[src/rtl/sensor_monitor_multi.sv]
// ============================================================================
// sensor_monitor_multi
//
// Plant sensor monitor: NUM_CH debounced active-low hazard channels with
// sticky alarm flags and acknowledge, a debounced IR object counter that
// saturates at COUNT_MAX, a pattern-driven buzzer and a motor interlock FSM
// with a timed restart.
//
// Optional feature macro: MOTOR_BRAKE_EN
//   defined   : STOP drives in1_o=1, in2_o=1 (dynamic brake)
//   undefined : STOP drives in1_o=0, in2_o=0 (coast)
//
// Ports:
//   clk_i            system clock
//   reset_i          asynchronous active-high reset, clears all state
//   ir_i             object sensor, active-low (0 = object present)
//   haz_n_i          hazard sensors, active-low (0 = hazard)
//   count_clr_i      synchronous clear of the object count
//   alarm_ack_i      acknowledge of latched alarms (level, sampled every clk)
//   count_o          object count
//   alarm_live_o     debounced hazard present, one bit per channel
//   alarm_latched_o  sticky alarm flags
//   buzzer_o         audible alarm
//   in1_o, in2_o     motor driver inputs
//   motor_state_o    FSM state: 0 = WAIT, 1 = RUN, 2 = STOP
// ============================================================================
module sensor_monitor_multi #(
    parameter int                NUM_CH         = 2,
    parameter int                TICK_DIV       = 25000000,
    parameter int                DEBOUNCE_TICKS = 3,
    parameter int                CNT_W          = 14,
    parameter int                COUNT_MAX      = 9999,
    parameter logic [NUM_CH-1:0] INTERLOCK_MASK = NUM_CH'(2'b10),
    parameter int                RESTART_TICKS  = 5
) (
    input  logic              clk_i,
    input  logic              reset_i,
    input  logic              ir_i,
    input  logic [NUM_CH-1:0] haz_n_i,
    input  logic              count_clr_i,
    input  logic              alarm_ack_i,
    output logic [CNT_W-1:0]  count_o,
    output logic [NUM_CH-1:0] alarm_live_o,
    output logic [NUM_CH-1:0] alarm_latched_o,
    output logic              buzzer_o,
    output logic              in1_o,
    output logic              in2_o,
    output logic [1:0]        motor_state_o
);

    localparam int PW = (TICK_DIV > 1) ? $clog2(TICK_DIV) : 1;
    localparam int DW = $clog2(DEBOUNCE_TICKS + 1);
    localparam int RW = $clog2(RESTART_TICKS + 1);
    // Input 0 is the IR sensor, inputs 1..NUM_CH are the hazard channels.
    localparam int NI = NUM_CH + 1;

    typedef enum logic [1:0] {
        ST_WAIT = 2'd0,
        ST_RUN  = 2'd1,
        ST_STOP = 2'd2
    } state_t;

    // ------------------------------------------------------------------
    // Sample tick prescaler
    // ------------------------------------------------------------------
    logic [PW-1:0] presc_q, presc_d;
    logic          tick;

    assign tick    = (presc_q == PW'(TICK_DIV - 1));
    assign presc_d = tick ? '0 : presc_q + 1'b1;

    always_ff @(posedge clk_i or posedge reset_i) begin
        if (reset_i) presc_q <= '0;
        else         presc_q <= presc_d;
    end

    // ------------------------------------------------------------------
    // Synchronisers and debouncers, one per input
    // ------------------------------------------------------------------
    logic [NI-1:0] raw_in;
    logic [NI-1:0] stable_vec;

    assign raw_in = {haz_n_i, ir_i};

    genvar gi;
    generate
        for (gi = 0; gi < NI; gi++) begin : g_in
            logic          sync1_q, sync2_q;
            logic          stable_q, stable_d;
            logic [DW-1:0] run_q, run_d;

            // Since the stable value is binary, every sample that differs
            // from it also agrees with the other differing samples, so a
            // run counter of mismatching samples is all that is needed.
            always_comb begin
                stable_d = stable_q;
                run_d    = run_q;
                if (tick) begin
                    if (sync2_q != stable_q) begin
                        if (run_q == DW'(DEBOUNCE_TICKS - 1)) begin
                            stable_d = sync2_q;
                            run_d    = '0;
                        end else begin
                            run_d = run_q + 1'b1;
                        end
                    end else begin
                        run_d = '0;
                    end
                end
            end

            // All inputs are active-low, so the idle level after reset is 1.
            always_ff @(posedge clk_i or posedge reset_i) begin
                if (reset_i) begin
                    sync1_q  <= 1'b1;
                    sync2_q  <= 1'b1;
                    stable_q <= 1'b1;
                    run_q    <= '0;
                end else begin
                    sync1_q  <= raw_in[gi];
                    sync2_q  <= sync1_q;
                    stable_q <= stable_d;
                    run_q    <= run_d;
                end
            end

            assign stable_vec[gi] = stable_q;
        end
    endgenerate

    logic ir_db;
    assign ir_db        = stable_vec[0];
    assign alarm_live_o = ~stable_vec[NUM_CH:1];

    // ------------------------------------------------------------------
    // Object counter: counts falling edges of the debounced IR input
    // ------------------------------------------------------------------
    logic             ir_prev_q;
    logic             ir_fall;
    logic [CNT_W-1:0] count_q, count_d;

    assign ir_fall = ir_prev_q & ~ir_db;

    always_comb begin
        count_d = count_q;
        if (count_clr_i) begin
            count_d = '0;
        end else if (ir_fall && (count_q != CNT_W'(COUNT_MAX))) begin
            count_d = count_q + 1'b1;
        end
    end

    always_ff @(posedge clk_i or posedge reset_i) begin
        if (reset_i) begin
            ir_prev_q <= 1'b1;
            count_q   <= '0;
        end else begin
            ir_prev_q <= ir_db;
            count_q   <= count_d;
        end
    end

    assign count_o = count_q;

    // ------------------------------------------------------------------
    // Latched alarms: set while live, cleared by ack once no longer live
    // ------------------------------------------------------------------
    logic [NUM_CH-1:0] latched_q, latched_d;

    assign latched_d = alarm_live_o | (latched_q & ~{NUM_CH{alarm_ack_i}});

    always_ff @(posedge clk_i or posedge reset_i) begin
        if (reset_i) latched_q <= '0;
        else         latched_q <= latched_d;
    end

    assign alarm_latched_o = latched_q;

    // ------------------------------------------------------------------
    // Buzzer: steady while any hazard is live, chirps on tick while only
    // latched flags remain. The chirp phase is gated combinationally so
    // the buzzer drops in the same cycle the last latched flag clears.
    // ------------------------------------------------------------------
    logic any_live, any_latched;
    logic chirp_q, chirp_d;

    assign any_live    = |alarm_live_o;
    assign any_latched = |latched_q;

    always_comb begin
        chirp_d = 1'b0;
        if (any_live) begin
            chirp_d = 1'b1;          // continue seamlessly from steady-on
        end else if (any_latched) begin
            chirp_d = tick ? ~chirp_q : chirp_q;
        end
    end

    always_ff @(posedge clk_i or posedge reset_i) begin
        if (reset_i) chirp_q <= 1'b0;
        else         chirp_q <= chirp_d;
    end

    assign buzzer_o = any_live | (any_latched & chirp_q);

    // ------------------------------------------------------------------
    // Motor interlock FSM
    // ------------------------------------------------------------------
    state_t        state_q, state_d;
    logic [RW-1:0] rcnt_q, rcnt_d;
    logic          trip, hold;
    logic          in1_q, in1_d, in2_q, in2_d;

    assign trip = |(alarm_live_o & INTERLOCK_MASK);
    assign hold = |(latched_q & INTERLOCK_MASK);

    always_comb begin
        state_d = state_q;
        rcnt_d  = rcnt_q;
        case (state_q)
            ST_RUN: begin
                if (trip) state_d = ST_STOP;
            end
            ST_STOP: begin
                if (!hold) begin
                    state_d = ST_WAIT;
                    rcnt_d  = '0;
                end
            end
            ST_WAIT: begin
                // A trip outranks a restart expiring in the same cycle.
                if (trip) begin
                    state_d = ST_STOP;
                end else if (tick) begin
                    if (rcnt_q == RW'(RESTART_TICKS - 1)) begin
                        state_d = ST_RUN;
                        rcnt_d  = '0;
                    end else begin
                        rcnt_d = rcnt_q + 1'b1;
                    end
                end
            end
            default: begin
                state_d = ST_WAIT;
                rcnt_d  = '0;
            end
        endcase
    end

    // Driver pins follow the current state, so they lag it by one clk.
    always_comb begin
        in1_d = 1'b0;
        in2_d = 1'b0;
        case (state_q)
            ST_RUN: begin
                in1_d = 1'b1;
            end
            ST_STOP: begin
`ifdef MOTOR_BRAKE_EN
                in1_d = 1'b1;
                in2_d = 1'b1;
`else
                in1_d = 1'b0;
                in2_d = 1'b0;
`endif
            end
            default: begin
                in1_d = 1'b0;
                in2_d = 1'b0;
            end
        endcase
    end

    always_ff @(posedge clk_i or posedge reset_i) begin
        if (reset_i) begin
            state_q <= ST_WAIT;
            rcnt_q  <= '0;
            in1_q   <= 1'b0;
            in2_q   <= 1'b0;
        end else begin
            state_q <= state_d;
            rcnt_q  <= rcnt_d;
            in1_q   <= in1_d;
            in2_q   <= in2_d;
        end
    end

    assign in1_o         = in1_q;
    assign in2_o         = in2_q;
    assign motor_state_o = state_q;

endmodule

[config.mk]
export PLATFORM = asap7
export DESIGN_NAME = sensor_monitor_multi
export DESIGN_NICKNAME = d
export VERILOG_FILES = /design/src/rtl/sensor_monitor_multi.sv
export SDC_FILE = /design/constraint.sdc
export NUM_CORES = 1
export LEC_CHECK = 0
export BUFFER_PORTS_ARGS = -buffer_cell BUFx4_ASAP7_75t_R
export CAP_MARGIN = 10
export CORE_MARGIN = 2
export CORE_UTILIZATION = 25
export CORNER = BC
export CTS_BUF_LIST = BUFx4_ASAP7_75t_R
export CTS_CLUSTER_SIZE = 10
export DETAILED_ROUTE_END_ITERATION = 16
export GPL_ROUTABILITY_DRIVEN = 0
export MAX_ROUTING_LAYER = M5
export SYNTH_ARGS = -nofsm -noshare
export SYNTH_HDL_FRONTEND = slang
export SYNTH_SLANG_ARGS = --single-unit
[constraint.sdc]
# times in ps, capacitances in fF
create_clock -name clk_i -period 230 [get_ports clk_i]
set_input_delay 23 -clock clk_i [delete_from_list [all_inputs] [get_ports clk_i]]
set_output_delay 23 -clock clk_i [all_outputs]
set_load 1 [all_outputs]
[asap7_excerpts/config.mk]
# Some lines of asap7/config.mk
# The design's config.mk overrides what is set with ?=.
export DONT_USE_CELLS          = *x1p*_ASAP7* *xp*_ASAP7*
export DONT_USE_CELLS          += SDF* ICG*
export IO_PLACER_H             ?= M4
export IO_PLACER_V             ?= M5
export MIN_ROUTING_LAYER       ?= M2
export MIN_CLK_ROUTING_LAYER   ?= M4
export MAX_ROUTING_LAYER       ?= M7
[asap7_excerpts/tech.lef]
# Some lines of asap7/lef/asap7_tech_1x_201209.lef
LAYER M1
  TYPE ROUTING ;
  DIRECTION VERTICAL ;
  PITCH 0.036 ;
  WIDTH 0.018 ;
END M1
LAYER M2
  TYPE ROUTING ;
  DIRECTION HORIZONTAL ;
  WIDTH 0.018 ;
  PITCH 0.045 0.036 ;
END M2
LAYER M3
  TYPE ROUTING ;
  DIRECTION VERTICAL ;
  PITCH 0.036 ;
  WIDTH 0.018 ;
END M3
LAYER M4
  TYPE ROUTING ;
  DIRECTION HORIZONTAL ;
  PITCH 0.048 ;
  WIDTH 0.024 ;
END M4
LAYER M5
  TYPE ROUTING ;
  DIRECTION VERTICAL ;
  PITCH 0.048 ;
  WIDTH 0.024 ;
END M5
LAYER M6
  TYPE ROUTING ;
  DIRECTION HORIZONTAL ;
  PITCH 0.064 ;
  WIDTH 0.032 ;
END M6
LAYER M7
  TYPE ROUTING ;
  DIRECTION VERTICAL ;
  PITCH 0.064 ;
  WIDTH 0.032 ;
  TYPE ROUTING ;
  DIRECTION VERTICAL ;
END M7
# Some lines of asap7/lef/asap7sc7p5t_28_R_1x_220121a.lef
SITE asap7sc7p5t
  CLASS CORE ;
  SIZE 0.054 BY 0.270 ;
END asap7sc7p5t
[asap7_excerpts/setRC.tcl]
# Some lines of asap7/setRC.tcl
# Resistance in kohm and capacitance in fF, per um of wire. Final timing uses extracted values instead.
set_layer_rc -layer M2 -resistance 4.62311E-02 -capacitance 1.84542E-01
set_layer_rc -layer M3 -resistance 3.63251E-02 -capacitance 1.53955E-01
set_layer_rc -layer M4 -resistance 2.03083E-02 -capacitance 1.89434E-01
set_layer_rc -layer M5 -resistance 1.93005E-02 -capacitance 1.71593E-01
set_layer_rc -layer M6 -resistance 1.18619E-02 -capacitance 1.76146E-01
set_layer_rc -layer M7 -resistance 1.25311E-02 -capacitance 1.47030E-01
set_wire_rc -signal -resistance 3.23151E-02 -capacitance 1.73323E-01
set_wire_rc -clock -resistance 5.13971E-02 -capacitance 1.44549E-01
[asap7_excerpts/cells.lib]
/* Parts of the Liberty data used for synthesis and timing (excerpt, values as in the source).
   Cells: for some kinds of gate, the type with the most total area after synthesis of run 1. Some
   cells of the worst setup path after synthesis of run 1 are included. Some of that path's arcs
   have their delay table, with only the index points near the path's slews and loads. Where several
   tables fit an arc's edges, the slowest sets its delay; tables that set no delay on this path are
   left out. The other tables are samples, cut to their first index points. All files have the units
   and conditions of the first. Other cells, attributes and tables are omitted. */
/* asap7/lib/NLDM/asap7sc7p5t_INVBUF_RVT_FF_nldm_220122.lib.gz */
library (asap7sc7p5t_INVBUF_RVT_FF_nldm_211120) {
  delay_model : table_lookup;
  capacitive_load_unit (1,ff);
  leakage_power_unit : "1pW";
  time_unit : "1ps";
  voltage_unit : "1V";
  input_threshold_pct_fall : 50;
  input_threshold_pct_rise : 50;
  nom_temperature : 0;
  nom_voltage : 0.77;
  output_threshold_pct_fall : 50;
  output_threshold_pct_rise : 50;
  slew_lower_threshold_pct_fall : 10;
  slew_lower_threshold_pct_rise : 10;
  slew_upper_threshold_pct_fall : 90;
  slew_upper_threshold_pct_rise : 90;
  operating_conditions (PVT_0P77V_0C) {
    process : 1;
    temperature : 0;
    voltage : 0.77;
  }
  power_lut_template (power_template_7x7_x1) {
    variable_1 : input_transition_time;
    variable_2 : total_output_net_capacitance;
  }
  cell (INVx1_ASAP7_75t_R) {
    area : 0.04374;
    leakage_power () {
      value : 32.6162;
    }
    pin (Y) {
      direction : output;
      function : "!A";
      max_capacitance : 46.08;
      internal_power () {
        related_pin : "A";
        rise_power (power_template_7x7_x1) {
          index_1 ("5, 10, 20");
          index_2 ("0.72, 1.44");
          values ( \
            "0.156114, 0.160783", \
            "0.150311, 0.153121", \
            "0.152338, 0.153436" \
          );
        }
      }
    }
    pin (A) {
      direction : input;
      capacitance : 0.683716;
    }
  }
}
/* asap7/lib/NLDM/asap7sc7p5t_OA_RVT_FF_nldm_211120.lib.gz */
library (asap7sc7p5t_OA_RVT_FF_nldm_211120) {
  lu_table_template (delay_template_7x7_x1) {
    variable_1 : input_net_transition;
    variable_2 : total_output_net_capacitance;
  }
  cell (OA211x2_ASAP7_75t_R) {
    area : 0.11664;
    pin (Y) {
      direction : output;
      function : "(A1 * B * C) + (A2 * B * C)";
      max_capacitance : 92.16;
      timing () {
        related_pin : "B";
        timing_sense : positive_unate;
        timing_type : combinational;
        when : "(A1 * A2 * C)";
        cell_fall (delay_template_7x7_x1) {
          index_1 ("5, 10");
          index_2 ("1.44, 2.88");
          values ( \
            "25.5709, 28.4498", \
            "27.1545, 30.0301" \
          );
        }
      }
    }
    pin (A1) {
      direction : input;
      capacitance : 0.541166;
    }
    pin (A2) {
      direction : input;
      capacitance : 0.570419;
    }
    pin (B) {
      direction : input;
      capacitance : 0.437017;
    }
    pin (C) {
      direction : input;
      capacitance : 0.447261;
    }
  }
}
/* asap7/lib/NLDM/asap7sc7p5t_SIMPLE_RVT_FF_nldm_211120.lib.gz */
library (asap7sc7p5t_SIMPLE_RVT_FF_nldm_250407) {
  lu_table_template (delay_template_7x7) {
    variable_1 : input_net_transition;
    variable_2 : total_output_net_capacitance;
  }
  cell (OR4x1_ASAP7_75t_R) {
    area : 0.10206;
    cell_leakage_power : 68.2901;
    leakage_power () {
      value : 68.2901;
    }
    pin (Y) {
      direction : output;
      function : "(A) + (B) + (C) + (D)";
      max_capacitance : 46.08;
      timing () {
        related_pin : "D";
        timing_sense : positive_unate;
        timing_type : combinational;
        cell_fall (delay_template_7x7) {
          index_1 ("5, 10, 20, 40, 80");
          index_2 ("0.72, 1.44, 2.88, 5.76");
          values ( \
            "25.4774, 28.3551, 33.0621, 40.9857", \
            "26.2724, 29.148, 33.85, 41.7729", \
            "27.7786, 30.6621, 35.3639, 43.2724", \
            "30.1552, 33.0999, 37.8695, 45.8455", \
            "33.5614, 36.5843, 41.473, 49.6212" \
          );
        }
      }
    }
    pin (A) {
      direction : input;
      capacitance : 0.65693;
    }
    pin (B) {
      direction : input;
      capacitance : 0.613645;
    }
    pin (C) {
      direction : input;
      capacitance : 0.612334;
    }
    pin (D) {
      direction : input;
      capacitance : 0.630443;
    }
  }
  cell (OR4x2_ASAP7_75t_R) {
    area : 0.11664;
    pin (Y) {
      direction : output;
      function : "(A) + (B) + (C) + (D)";
      max_capacitance : 92.16;
      timing () {
        related_pin : "B";
        timing_sense : positive_unate;
        timing_type : combinational;
        cell_fall (delay_template_7x7) {
          index_1 ("20, 40");
          index_2 ("2.88, 5.76, 11.52");
          values ( \
            "36.2135, 41.4584, 50.0531", \
            "40.6596, 45.8911, 54.5205" \
          );
        }
      }
    }
    pin (A) {
      direction : input;
      capacitance : 0.656953;
    }
    pin (B) {
      direction : input;
      capacitance : 0.61397;
    }
    pin (C) {
      direction : input;
      capacitance : 0.611683;
    }
    pin (D) {
      direction : input;
      capacitance : 0.629715;
    }
  }
  cell (XOR2x2_ASAP7_75t_R) {
    area : 0.16038;
    cell_leakage_power : 157.72;
    leakage_power () {
      value : 157.72;
    }
    pin (Y) {
      direction : output;
      function : "(A * !B) + (!A * B)";
      max_capacitance : 92.16;
    }
    pin (A) {
      direction : input;
      capacitance : 0.995826;
    }
    pin (B) {
      direction : input;
      capacitance : 1.08174;
    }
  }
}
/* asap7/lib/NLDM/asap7sc7p5t_SEQ_RVT_FF_nldm_220123.lib */
library (asap7sc7p5t_SEQ_RVT_FF_nldm_220123) {
  lu_table_template (delay_template_7x7) {
    variable_1 : input_net_transition;
    variable_2 : total_output_net_capacitance;
  }
  power_lut_template (passive_power_template_7x1) {
    variable_1 : input_transition_time;
  }
  cell (DFFASRHQNx1_ASAP7_75t_R) {
    area : 0.37908;
    leakage_power () {
      value : 190.671;
    }
    pin (QN) {
      direction : output;
      function : "IQN";
      max_capacitance : 46.08;
      timing () {
        related_pin : "CLK";
        timing_sense : non_unate;
        timing_type : rising_edge;
        cell_fall (delay_template_7x7) {
          index_1 ("5, 10, 20");
          index_2 ("2.88, 5.76, 11.52");
          values ( \
            "46.7566, 56.3899, 71.9257", \
            "48.2945, 57.9249, 73.4601", \
            "51.0991, 60.73, 76.2625" \
          );
        }
      }
    }
    pin (CLK) {
      direction : input;
      capacitance : 0.503152;
      internal_power () {
        when : "(!D * !RESETN * !SETN * !QN)";
        rise_power (passive_power_template_7x1) {
          index_1 ("5, 10");
          values ( \
            "0.3345, 0.32966" \
          );
        }
      }
    }
    pin (D) {
      direction : input;
      capacitance : 0.623429;
    }
    pin (RESETN) {
      direction : input;
      capacitance : 0.802909;
    }
    pin (SETN) {
      direction : input;
      capacitance : 1.16446;
    }
    ff (IQN,IQNN) {
      clear : "!SETN";
      clocked_on : "CLK";
      next_state : "!D";
      preset : "!RESETN";
    }
  }
}
# Word level (Yosys, flattened, before mapping)
# Cells that the tools add are included.
[op_classes] add_sub_neg=6 n_eq_ne=18 mux=24 bitwise=10 n_reduce_logical=10
[ops] op="$mux W14" n=2
[ops] op="$add A25 B1 Y25 const B" n=1
[ops] op="$eq A25 B25 Y1 const B" n=1
[ops] op="$mux W25" n=1
[ops] op="$mux W2" n=11
[ops] op="$add A14 B1 Y14 const B" n=1
[ops] op="$ne A14 B14 Y1 const B" n=1
[ops] op="$mux W3" n=4
[ops] op="$ne A3 B3 Y1 const B" n=3
[ops] op="$pmux W3 S3" n=1
[ops] op="$reduce_and A3 Y1" n=3
[ops] op="$eq A2 B2 Y1 const B" n=4
[ops] op="$ne A2 B2 Y1 const B" n=4
[ops] op="$reduce_and A4 Y1" n=2
[ops] op="$add A2 B1 Y2 const B" n=3
[ops] op="$pmux W2 S3" n=1
[ops] op="$mux W1" n=4
[ops] op="$not A2 Y2" n=2
[ops] op="$reduce_or A2 Y1" n=2
[ops] op="$add A3 B1 Y3 const B" n=1
[ops] op="$eq A3 B3 Y1 const B" n=1
[ops] op="$ne A1 B1 Y1" n=3
[ops] op="$not A1 Y1" n=3
[ops] op="$and A1 B1 Y1" n=2
[ops] op="other kinds (7)" n=7
[totals] ff_bits=64 in_bits=7 out_inout_bits=23 elab_cells=88

# Longest topological paths before layout
# Gate-level depths: netlist of run 1.
[depth] depth_word=5 ltp_mapped=7 mapped_depth_nobuf=6

# Worst setup path after synthesis of run 1
# OpenSTA, ideal clock, no wires.
[synth_timing] kind="reg2reg" start="register count_q[1], in the netlist count_o[1]" end="register count_q[11], in the netlist count_o[11]" setup_time_ps=5.9 t_arrival_ps=222.1 t_required_ps=224.1 path_slack_ps=1.9 stages_incl_launch_ff=6 path_buffers=0 period_less_slack_ps=228.1 path_cell_list="DFFASRHQNx1 OR4x2 OR5x2 OR4x1 OR4x1 OA211x2"
[synth_between] elab_chain_cells=3 word_cells_on_any_way=6 classes_between="1 x add/sub; 1 x eq/ne; 2 x mux; 2 x reduce/logical"
[synth_lines] element="from (decl)" line="140" text="logic [CNT_W-1:0] count_q, count_d;"
[synth_lines] element="from (signal assigned)" line="159" text="count_q <= count_d;"
[synth_lines] element="$add A14 B1 Y14 or $ne A14 B14 Y1 (tied branches)" line="149, 148"
[synth_lines] element="$mux W14 or $logic_and A1 B1 Y1 (tied branches)" line="148" text="end else if (ir_fall && (count_q != CNT_W'(COUNT_MAX))) begin"
[synth_lines] element="$mux W14 or $reduce_bool A2 Y1 (tied branches)"
# Parallel ways exist; a longest one is shown, timed or not. The select of a mux whose other input is x is not followed.
# A chain may end at the register's enable or synchronous reset.

# Worst setup path after layout of run 1
[layout_timing] start="register presc_q[4]" end="register rcnt_q[1]"
[layout_between] elab_chain_cells=3
[layout_lines] element="from (decl)" line="66" text="logic [PW-1:0] presc_q, presc_d;"
[layout_lines] element="from (signal assigned)" line="74" text="else presc_q <= presc_d;"
[layout_lines] element="$eq A25 B25 Y1" line="69" text="assign tick = (presc_q == PW'(TICK_DIV - 1));"
[layout_lines] element="$ne A2 B2 Y1 (no line)"
[layout_lines] element="$reduce_and A4 Y1 (no line)"
[layout_lines] element="to (signal assigned)" line="282" text="rcnt_q <= rcnt_d;"
[layout_lines] element="to (decl)" line="210" text="logic [RW-1:0] rcnt_q, rcnt_d;"
# Every way passes these cells.

# Use of the excerpt's cells after synthesis of run 1
[synth_cells_by_type] lib_cell="DFFASRHQNx1" n=64 area_um2=24.261
[synth_cells_by_type] lib_cell="INVx1" n=49 area_um2=2.143
[synth_cells_by_type] lib_cell="XOR2x2" n=12 area_um2=1.925
[synth_cells_by_type] lib_cell="OR4x1" n=18 area_um2=1.837
[synth_cells_by_type] lib_cell="OA211x2" n=9 area_um2=1.050
[synth_cells_by_type] lib_cell="OR4x2" n=1 area_um2=0.117
[synth_cells_by_type] lib_cell="types not in the excerpt (28)" n=165 area_um2=16.811
[synth_cells_by_type] lib_cell="all cells" n=318 area_um2=48.143

# Worst setup path after synthesis of run 1, arc by arc
# OpenSTA, ideal clock, no wires.
[synth_path_start] kind="reg2reg" launch_clock_arrival_ps=0.0
[synth_arcs] lib_cell="DFFASRHQNx1" arc="CLK->QN" edges="rise->fall" in_slew_ps=0.0 load_cap_fF=4.10 arc_delay_ps=49.3 t_out_ps=49.3
[synth_arcs] lib_cell="OR4x2" arc="B->Y" edges="fall->fall" in_slew_ps=32.6 load_cap_fF=4.67 arc_delay_ps=42.3 t_out_ps=91.5
[synth_arcs] lib_cell="OR5x2" arc="E->Y" edges="fall->fall" in_slew_ps=20.7 load_cap_fF=4.53 arc_delay_ps=48.0 t_out_ps=139.6
[synth_arcs] lib_cell="OR4x1" arc="D->Y" edges="fall->fall" in_slew_ps=22.4 load_cap_fF=1.63 arc_delay_ps=31.6 t_out_ps=171.1
[synth_arcs] lib_cell="OR4x1" arc="D->Y" edges="fall->fall" in_slew_ps=15.2 load_cap_fF=0.43 arc_delay_ps=25.9 t_out_ps=197.0
[synth_arcs] lib_cell="OA211x2" arc="B->Y" edges="fall->fall" in_slew_ps=8.7 load_cap_fF=0.62 arc_delay_ps=25.1 t_out_ps=222.1
[synth_capture] t_arrival_ps=222.1 t_required_ps=224.1 path_slack_ps=1.9

==> results of run 1 <==
-- worst reg2reg max path: cells and delay by family (launching register included) --
family           cells  stage delay [ps]
flip-flops           1               45
AND/OR/NAND/NOR      5              160
-- sequential cells by signal, indices dropped and copies added (netlist names) --
register,count
g_in.run_q,6
alarm_latched_o,2
count_o,14
presc_q,25
chirp_q,1
g_in.sync1_q,3
g_in.stable_q,3
g_in.sync2_q,3
in1_o,1
motor_state_o,2
rcnt_q,3
ir_prev_q,1
-- cell usage in the layout (no fill, tap or decap), types with 4 or more instances in the layout --
| master | n |
|---|---|
| OR4x1 | 18 |
| OA21x2 | 7 |
| DFFASRHQNx1 | 64 |
| BUFx4 | 38 |
| AND2x2 | 18 |
| XNOR2x2 | 8 |
| TIEHIx1 | 64 |
| OAI21x1 | 9 |
| AND4x1 | 8 |
| OR2x2 | 7 |
| XOR2x2 | 12 |
| OA211x2 | 9 |
| NAND2x1 | 10 |
| NOR2x1 | 10 |
| INVx1 | 48 |
| AO21x1 | 12 |
| BUFx3 | 28 |
| OR5x1 | 9 |
| BUFx2 | 13 |
| OR3x1 | 18 |
| AOI21x1 | 4 |
| AND3x1 | 16 |
-- worst min path at each step --
stage	endpoint	cells past startpoint
after floorplan	g_in[0].sync1_q$_DFF_PP1_	0
after global placement	g_in[2].sync1_q$_DFF_PP1_	1
after detailed placement	g_in[1].sync1_q$_DFF_PP1_	1
after CTS	count_o[0]$_DFFE_PP0P_	3
after global routing	g_in[0].sync1_q$_DFF_PP1_	3
final	g_in[0].sync1_q$_DFF_PP1_	3
-- cell families (layout without fill, tap and decap cells) --
| family | Yosys count | after routing | synth area share |
|---|---|---|---|
| xor gates and xnor gates | 20 | 20 | 0.0666 |
| and+or+nand+nor | 122 | 122 | 0.243 |
| other | 2 | 65 | 0.00182 |
| AOI/OAI and AO/OA | 50 | 50 | 0.123 |
| DFF | 64 | 64 | 0.504 |
| buffers and inverters | 60 | 136 | 0.0615 |
-- report_power, final --
group,internal [uW],total [uW],leakage [uW],switching (uW)
registers,252,253,0.00670,1.08
logic,10.1,33.4,0.0249,23.3
clock network,115,274,0.00104,159
-- Yosys cell counts (10+ instances only) --
cell,n
AND2x2,18
AND3x1,16
AO21x1,12
BUFx2,10
DFFASRHQNx1,64
INVx1,49
NAND2x1,10
NOR2x1,10
OR3x1,18
OR4x1,18
XOR2x2,12
-- final cells by class --
class                           count  area, sq um  area share
Sequential cell                    64         24.3       0.398
Multi-Input combinational cell    192         20.8       0.342
Timing Repair Buffer               71         6.55       0.107
Tap cell                          100         2.92      0.0478
Tie cell                           65         2.84      0.0466
Inverter                           49         2.16      0.0354
Clock buffer                       10         1.02      0.0167
Clock inverter                      6        0.423     0.00693
-- metrics by stage --
| step | hold slack, ps | utilization | cells |
|---|---|---|---|
| final | 3.70 | 0.327 | 557 |
| after floorplan | 13.0 | - | 381 |
| after detailed placement | 29.4 | 0.314 | 528 |
| after CTS | 0.0877 | 0.325 | 553 |
| after global routing | 0.534 | 0.327 | 557 |
| after global placement | 29.4 | 0.314 | 528 |
-- layer usage --
layer  part of all wire  vias up  track usage
M6                    0        0            -
M5                0.035        0       0.0155
M7                    0        -            -
M2                 0.40     1889       0.0791
M1                    -     1294            -
M3                 0.49      149       0.0679
M4                0.067       34       0.0112
==> results.ini, run 1 <==
[logic_synthesis]
synth_largest_area_cell = DFFASRHQNx1
synth-seq-cells = 64
netlist.area_leader.share = 0.504
synthFlopType = DFFASRHQNx1
yosys_warnings = 1
synth_area_sq_um = 48.1
synth.distinct_cells = 34
seq_area_frac_synth = 0.504
postSynthAreaPerCell_sq_um = 0.151
synthTopCellsByArea = DFFASRHQNx1 (50%), INVx1 (4.5%), XOR2x2 (4.0%), OR4x1 (3.8%), AND2x2 (3.3%)
synth_cells = 318
async_flop_share = 1.00

[drt]
drt-m2-wl_um = 370
dr_wl_m4_um = 61
ant_nets = 0
drtPass1Iterations = 3
drtIter0Drc = 64
drt-wirelength-per-cell_um = 1.64
wirelength_um = 915
num_vias = 3366
routed_via_density = 6.04
route.detailed.drc = 0
wl_m3_um = 451

[clocking]
post-cts-setup-buffer-count = 0
root_buffer = BUFx4
clk_latency_ps = 47
ctsResizeCount = 0
cts_tree = built
clockBufferDepth = 2
cts.htree.levels = 3
cts_buffers = 9
clock-sinks = 64
hold_buffers = 9
path_clk_slew_ps = 16

[min_path]
min_path_type = in2reg
min-delay-start = ir_i

[floorplanning]
die_area_sq_um = 320
initial_utilization = 0.258
die_width_um = 17.9
fp-row-count = 50
core_sq_um = 187
io_pins = 30
fp.dieH_um = 17.9

[timing]
min_period_ps = 219
finClkSkew_ps = 3.10
relSlewSlack = 0.527
max_freq_mhz = 4580
rsz0062_at_grt = no
finalMaxSlewViolations = 0
setup_viol = 0
setup_ws_ps = 11.5
fin_tns_setup_ps = 0
hold_violations = 0
finalCritPeriodShare = 0.950
tightest_slew_ps = 151

[outcome]
status = finished clean

[grt]
grt_start_max_net_pins = 65
grt_usage = 0.0462
grt_pass1_wl_mm = 1.49
grt_remaining_overflow = 0
grt_pass1_vias = 3124

[critical_path]
worstPathRequired_ps = 264
crit_family = simple AND/OR/NAND/NOR gates
critPathKind = reg2reg
endpoint = rcnt_q[1]$_DFFE_PP0P_
start_kind = register
worst-path-stages = 5
r2r-start = presc_q[4]$_DFF_PP0_
reg2regPathDepth = 5
path_buf_inv = 0
crit_path_end_kind = register
cpPeakStageDelay_ps = 45
critPathMostFrequentCell = OR5x1
cp_max_fo = 9
crit_arrival_ps = 252
worstReg2RegEnd = rcnt_q[1]$_DFFE_PP0P_
crit_chain = OR5x1 -> OR2x2 -> OR4x1 -> OR5x1 -> NAND2x1
crit_slowest_cell = DFFASRHQNx1
r2r_slack_ps = 11
worstSetupStartpoint = presc_q[4]$_DFF_PP0_

[pwr]
cellLeakagePower_uw = 0.0326
finalPower_uw = 561
power_density_mw_per_mm2 = 9190
vdd_drop_max_mv = 2.13

[finish]
drive_above_1_share = 0.341
fill_cells = 879
final_cell_area_sq_um = 61.0
fin_nets = 459
synthToLayoutAreaGrowth_pct = 26.7
n_antenna_cell = 0

[placed_design]
post-place-ws_ps = 15.3
dpl_cell_area_sq_um = 58.6
hpwlAfterDp_um = 685
io_buffer_count = 28

[flow_run]
max_cap_violations = 0

Power figures use the tool's default switching activity.
==> run 2: changes to the inputs <==
--- a/config.mk
+++ b/config.mk
@@ -15,6 +15,7 @@
 export DETAILED_ROUTE_END_ITERATION = 16
 export GPL_ROUTABILITY_DRIVEN = 0
 export MAX_ROUTING_LAYER = M5
+export SETUP_SLACK_MARGIN = 30.0
 export SYNTH_ARGS = -nofsm -noshare
 export SYNTH_HDL_FRONTEND = slang
 export SYNTH_SLANG_ARGS = --single-unit
==> results.ini, run 2 (synthesis gave the netlist of run 1 again) <==
[outcome]
status = finished clean

[grt]
grt_pass1_vias = 3274  ; +4.8%
grt_usage = 0.0480  ; +0.00177
grt_remaining_overflow = 0  ; unchanged
grt_start_max_net_pins = 31  ; -52%
grt_pass1_wl_mm = 1.58  ; +6.1%

[critical_path]
critPathKind = reg2reg
crit_arrival_ps = 243  ; -9 ps
cp_max_fo = 5  ; -4
worstReg2RegEnd = presc_q[15]$_DFF_PP0_
crit_path_end_kind = register
crit_chain = OR5x1 -> BUFx3 -> OR4x2 -> OR3x1 -> XOR2x2
reg2regPathDepth = 5  ; unchanged
endpoint = presc_q[15]$_DFF_PP0_
worstPathRequired_ps = 262  ; about the same
crit_slowest_cell = DFFASRHQNx1
crit_family = simple AND/OR/NAND/NOR gates
r2r_slack_ps = 19  ; +8 ps
r2r-start = presc_q[4]$_DFF_PP0_
worstSetupStartpoint = presc_q[4]$_DFF_PP0_
cpPeakStageDelay_ps = 45  ; about the same
worst-path-stages = 5  ; unchanged
start_kind = register
path_buf_inv = 1  ; +1

[drt]
ant_nets = 0  ; unchanged
wirelength_um = 953  ; +4.2%
drt-wirelength-per-cell_um = 1.65  ; +0.54%
dr_wl_m4_um = 55  ; -9.8%
drtPass1Iterations = 4  ; +1
drt-m2-wl_um = 390  ; +5.4%
num_vias = 3546  ; +5.3%
routed_via_density = 6.15  ; +1.7%
drtIter0Drc = 140  ; +120%
route.detailed.drc = 0  ; unchanged
wl_m3_um = 479  ; +6.2%

[floorplanning]
core_sq_um = 187  ; unchanged
fp-row-count = 50  ; unchanged
initial_utilization = 0.258  ; unchanged
die_area_sq_um = 320  ; unchanged
fp.dieH_um = 17.9  ; unchanged
io_pins = 30  ; unchanged
die_width_um = 17.9  ; unchanged

[timing]
finClkSkew_ps = 3.34  ; +0.239 ps
hold_violations = 0  ; unchanged
min_period_ps = 211  ; -7.77 ps
relSlewSlack = 0.653  ; +0.126
finalCritPeriodShare = 0.916  ; -0.0338
finalMaxSlewViolations = 0  ; unchanged
max_freq_mhz = 4750  ; +3.7%
setup_viol = 0  ; unchanged
tightest_slew_ps = 111  ; -40.3 ps
hold-worst-slack_ps = 3.01  ; -0.684 ps
rsz0062_at_grt = yes
fin_tns_setup_ps = 0  ; unchanged

[pwr]
power_density_mw_per_mm2 = 8690  ; -5.5%
seq_power_share = 0.460  ; +0.009
p_int_uw = 372  ; -1.2%
swShare = 0.322  ; -0.00477
vdd_drop_max_mv = 2.41  ; +13%
cellLeakagePower_uw = 0.0371  ; +14%
switchingPower_uw = 177  ; -3.4%
pwr-share-clk = 0.481  ; -0.008
power_frac_comb = 0.059  ; about the same

[finish]
top_register = presc_q
multiInputGateArea_sq_um = 21.0  ; +0.84%
fin_nets = 480  ; +4.6%
final_cell_mix = DFFASRHQNx1 (64), TIEHIx1 (64), BUFx3 (49)
largest_register_ffs = 25  ; unchanged
synthToLayoutAreaGrowth_pct = 31.4
fill_cells = 852  ; -3.1%
drive_above_1_share = 0.382  ; +0.0402
regArea_sq_um = 24.3  ; unchanged
n_antenna_cell = 0  ; unchanged

[clocking]
clk_latency_ps = 47  ; about the same
clockBufferDepth = 2  ; unchanged
clock-sinks = 64  ; unchanged
cts.htree.levels = 3  ; unchanged
root_buffer = BUFx4
cts_tree = built
cts_buffers = 9  ; unchanged
path_clk_slew_ps = 17  ; about the same

[flow_run]
max_cap_violations = 0  ; unchanged

[placed_design]
hpwlAfterDp_um = 699  ; +2.0%
io_buffer_count = 28  ; unchanged

[min_path]
min_path_type = in2async

-- run 2: power by group through the flow --
stage / clock network [uW] / logic, uW / registers, uW
2_1_floorplan: 0 / 22.6 / 260
3_3_place_gp: 0 / 29.3 / 260
3_5_place_dp: 0 / 29.4 / 260
4_1_cts: 270 / 32.4 / 253
5_1_grt: 283 / 35.2 / 253
6_report: 264 / 32.5 / 253
-- run 2: timing repair --
action	in CTS	in global routing
hold endpoints to repair	7	0
setup buffers	21	8
resized for setup	9	3
setup endpoints to repair	28	33
pin swaps	19	18
hold buffers	8	0
-- run 2: layer usage --
| layer | global-route usage | part of all wire | vias up |
|---|---|---|---|
| M1 | - | - | 1335 |
| M2 | 0.0824 | 0.41 | 2037 |
| M3 | 0.0737 | 0.50 | 151 |
| M4 | 0.00972 | 0.058 | 23 |
| M5 | 0.0135 | 0.028 | 0 |
| M6 | - | 0 | 0 |
| M7 | - | 0 | - |
-- run 2: cell type report --
class,count,area share
inverters,49,0.0341
clock inverters,5,0.00507
well taps,100,0.0461
repair buffers,92,0.138
clock buffers,10,0.0161
multi-input cells,192,0.332
tie cells,65,0.0449
flip-flops and latches,64,0.383
-- run 2: through the flow --
step | power, uW | utilization | area [sq um] | setup slack [ps] | instances
final | 550 | 0.339 | 63.3 | 19.3 | 577
after global routing | 571 | 0.339 | 63.3 | 16.2 | 577
after CTS | 555 | 0.335 | 62.5 | 20.1 | 569
after detailed placement | 289 | 0.313 | 58.3 | 9.68 | 525
after global placement | 289 | 0.313 | 58.3 | 11.4 | 525
after floorplan | 282 | - | 51.1 | 7.08 | 381
-- run 2: worst min path at each step --
| stage | depth (start not counted) | start | endpoint |
|---|---|---|---|
| floorplan | 0 | ir_i | g_in[0].sync1_q$_DFF_PP1_ |
| global placement | 1 | haz_n_i[1] | g_in[2].sync1_q$_DFF_PP1_ |
| detailed placement | 1 | haz_n_i[1] | g_in[2].sync1_q$_DFF_PP1_ |
| CTS | 3 | count_clr_i | count_o[9]$_DFFE_PP0P_ |
| global route | 3 | haz_n_i[1] | g_in[2].sync1_q$_DFF_PP1_ |
| finish | 2 | reset_i | count_o[4]$_DFFE_PP0P_ |
==> run 3: changes to the inputs <==
--- a/config.mk
+++ b/config.mk
@@ -7,6 +7,7 @@
 export LEC_CHECK = 0
 export BUFFER_PORTS_ARGS = -buffer_cell BUFx4_ASAP7_75t_R
 export CAP_MARGIN = 10
+export CORE_ASPECT_RATIO = 0.6
 export CORE_MARGIN = 2
 export CORE_UTILIZATION = 25
 export CORNER = BC
@@ -16,6 +17,7 @@
 export GPL_ROUTABILITY_DRIVEN = 0
 export MAX_ROUTING_LAYER = M5
 export SETUP_SLACK_MARGIN = 30.0
+export SKIP_CTS_REPAIR_TIMING = 1
 export SYNTH_ARGS = -nofsm -noshare
 export SYNTH_HDL_FRONTEND = slang
 export SYNTH_SLANG_ARGS = --single-unit
==> results.ini, run 3 (synthesis gave the netlist of run 1 again) <==
[floorplanning]
io_pins = 30  ; unchanged
fp-row-count = 39  ; -22%
fp.dieH_um = 14.7  ; -17%
initial_utilization = 0.257  ; -0.00140
core_sq_um = 188  ; +0.55%
die_area_sq_um = 323  ; +1.1%
die_width_um = 21.9  ; +23%

[clocking]
clockBufferDepth = 2  ; unchanged
path_clk_slew_ps = 16  ; about the same
clock-sinks = 64  ; unchanged
clk_latency_ps = 46  ; about the same
cts.htree.levels = 3  ; unchanged
cts_tree = built
cts_buffers = 9  ; unchanged
root_buffer = BUFx4

[grt]
grt_busiest_layer = M2
grt_start_max_net_pins = 32  ; +3.2%
grt_pass1_wl_mm = 1.57  ; -0.57%
grt_remaining_overflow = 0  ; unchanged
grt_pass1_vias = 3134  ; -4.3%
use_m3 = 0.0615  ; -0.0122
m4_usage = 0.0145  ; +0.00475
grt_usage = 0.0485  ; +0.000545
grt_use_m2 = 0.0945  ; +0.0121

[finish]
fin_nets = 479  ; -0.21%
largest_register_ffs = 25  ; unchanged
n_antenna_cell = 0  ; unchanged
final_cell_mix = DFFASRHQNx1 (64), TIEHIx1 (64), INVx1 (48)
top_register = presc_q
synthToLayoutAreaGrowth_pct = 30.2
drive_above_1_share = 0.384  ; +0.00290

[timing]
finClkSkew_ps = 2.87  ; -0.473 ps
finalMaxSlewViolations = 0  ; unchanged
hold-worst-slack_ps = 3.43  ; +0.415 ps
fin_tns_setup_ps = 0  ; unchanged
finalCritPeriodShare = 0.943  ; +0.0270
tightest_slew_ps = 121  ; +9.51 ps
rsz0062_at_grt = yes
relSlewSlack = 0.623  ; -0.0297
min_period_ps = 217  ; +6.22 ps
max_freq_mhz = 4610  ; -2.9%
hold_violations = 0  ; unchanged
setup_viol = 0  ; unchanged

[critical_path]
crit_slowest_cell = DFFASRHQNx1
crit_path_end_kind = register
worstPathRequired_ps = 271  ; +9 ps
cp_max_fo = 4  ; -1
r2r-start = count_o[2]$_DFFE_PP0P_
reg2regPathDepth = 5  ; unchanged
critPathKind = reg2reg
start_kind = register
cpPeakStageDelay_ps = 48  ; +3 ps
path_buf_inv = 0  ; -1
worstReg2RegEnd = count_o[11]$_DFFE_PP0P_
crit_chain = OR4x2 -> OR5x2 -> OR4x1 -> OR4x1 -> OA211x2
r2r_slack_ps = 13  ; -6 ps
critPathMostFrequentCell = OR4x1
crit_family = simple AND/OR/NAND/NOR gates
crit_arrival_ps = 258  ; +15 ps

[pwr]
finalPower_uw = 555  ; +0.90%
power_density_mw_per_mm2 = 8850  ; +1.9%
cellLeakagePower_uw = 0.0368  ; -0.77%
vdd_drop_max_mv = 2.15  ; -11%

[drt]
num_vias = 3555  ; +0.25%
drtPass1Iterations = 4  ; unchanged
drtIter0Drc = 79  ; -44%
dr_wl_m4_um = 90  ; +64%
route.detailed.drc = 0  ; unchanged
wl_m3_um = 427  ; -11%
wirelength_um = 995  ; +4.4%
drt-wirelength-per-cell_um = 1.80  ; +8.7%
drt-m2-wl_um = 451  ; +16%
ant_nets = 0  ; unchanged
routed_via_density = 6.42  ; +4.4%

[flow_run]
max_cap_violations = 0  ; unchanged

[min_path]
hold_end = count_o[9]$_DFFE_PP0P_
min-delay-start = count_clr_i
hold_depth = 3
min_path_type = in2reg

[placed_design]
hpwlAfterDp_um = 744  ; +6.4%
io_buffer_count = 28  ; unchanged

[outcome]
status = finished clean

-- run 3: cell count changes in the layout (fill, tap and decap cells not counted), moves of 2 or more --
| cell | change |
|---|---|
| BUFx3 | -4 |
| BUFx2 | +2 |
| INVx3 | +2 |
| INVx2 | -2 |
-- run 3: per-layer routing --
metal	up-vias	part of all wire
M7	-	0
M6	0	0
M5	0	0.026
M4	27	0.090
M3	181	0.43
M2	2014	0.45
M1	1333	-
-- run 3: final cells by class --
type	count	area [sq um]
timing repair buffer	91	8.66
tap	78	2.27
fill	865	125
clock inverter	4	0.262
clock buffer	11	1.12
multi-input combinational	192	21.1
sequential	64	24.3
inverter	49	2.16
tie	65	2.84
-- run 3: per-stage QoR --
| stage | cell area (sq um) | worst slack [ps] | cells | utilization |
|---|---|---|---|---|
| 6_report | 62.7 | 13.0 | 554 | 0.334 |
| 5_1_grt | 62.7 | 9.19 | 554 | 0.334 |
| 4_1_cts | 58.9 | 10.6 | 517 | 0.314 |
| 3_5_place_dp | 57.6 | 14.3 | 502 | 0.307 |
| 3_3_place_gp | 57.6 | 16.5 | 502 | 0.307 |
| 2_1_floorplan | 51.1 | 7.08 | 381 | - |
-- run 3: worst min-delay path: stages --
cell and delay, ps:
BUFx2 10, BUFx4 20, AOI211x1 8
-- run 3: worst max path at each step --
stage	start	endpoint	slack [ps]	depth (start not counted)
floorplan	presc_q[0]$_DFF_PP0_	rcnt_q[1]$_DFFE_PP0P_	7	7
global placement	presc_q[13]$_DFF_PP0_	rcnt_q[1]$_DFFE_PP0P_	16	5
detailed placement	presc_q[13]$_DFF_PP0_	rcnt_q[1]$_DFFE_PP0P_	14	5
CTS	presc_q[13]$_DFF_PP0_	rcnt_q[1]$_DFFE_PP0P_	11	5
global route	count_o[2]$_DFFE_PP0P_	count_o[11]$_DFFE_PP0P_	9	5
finish	count_o[2]$_DFFE_PP0P_	count_o[11]$_DFFE_PP0P_	13	5
-- run 3: power breakdown --
part / internal (uW) / leakage, uW / total [uW] / switching [uW]
sequential: 252 / 0.00670 / 253 / 1.08
combinational: 9.84 / 0.0291 / 33.5 / 23.6
clock: 121 / 0.00100 / 268 / 148
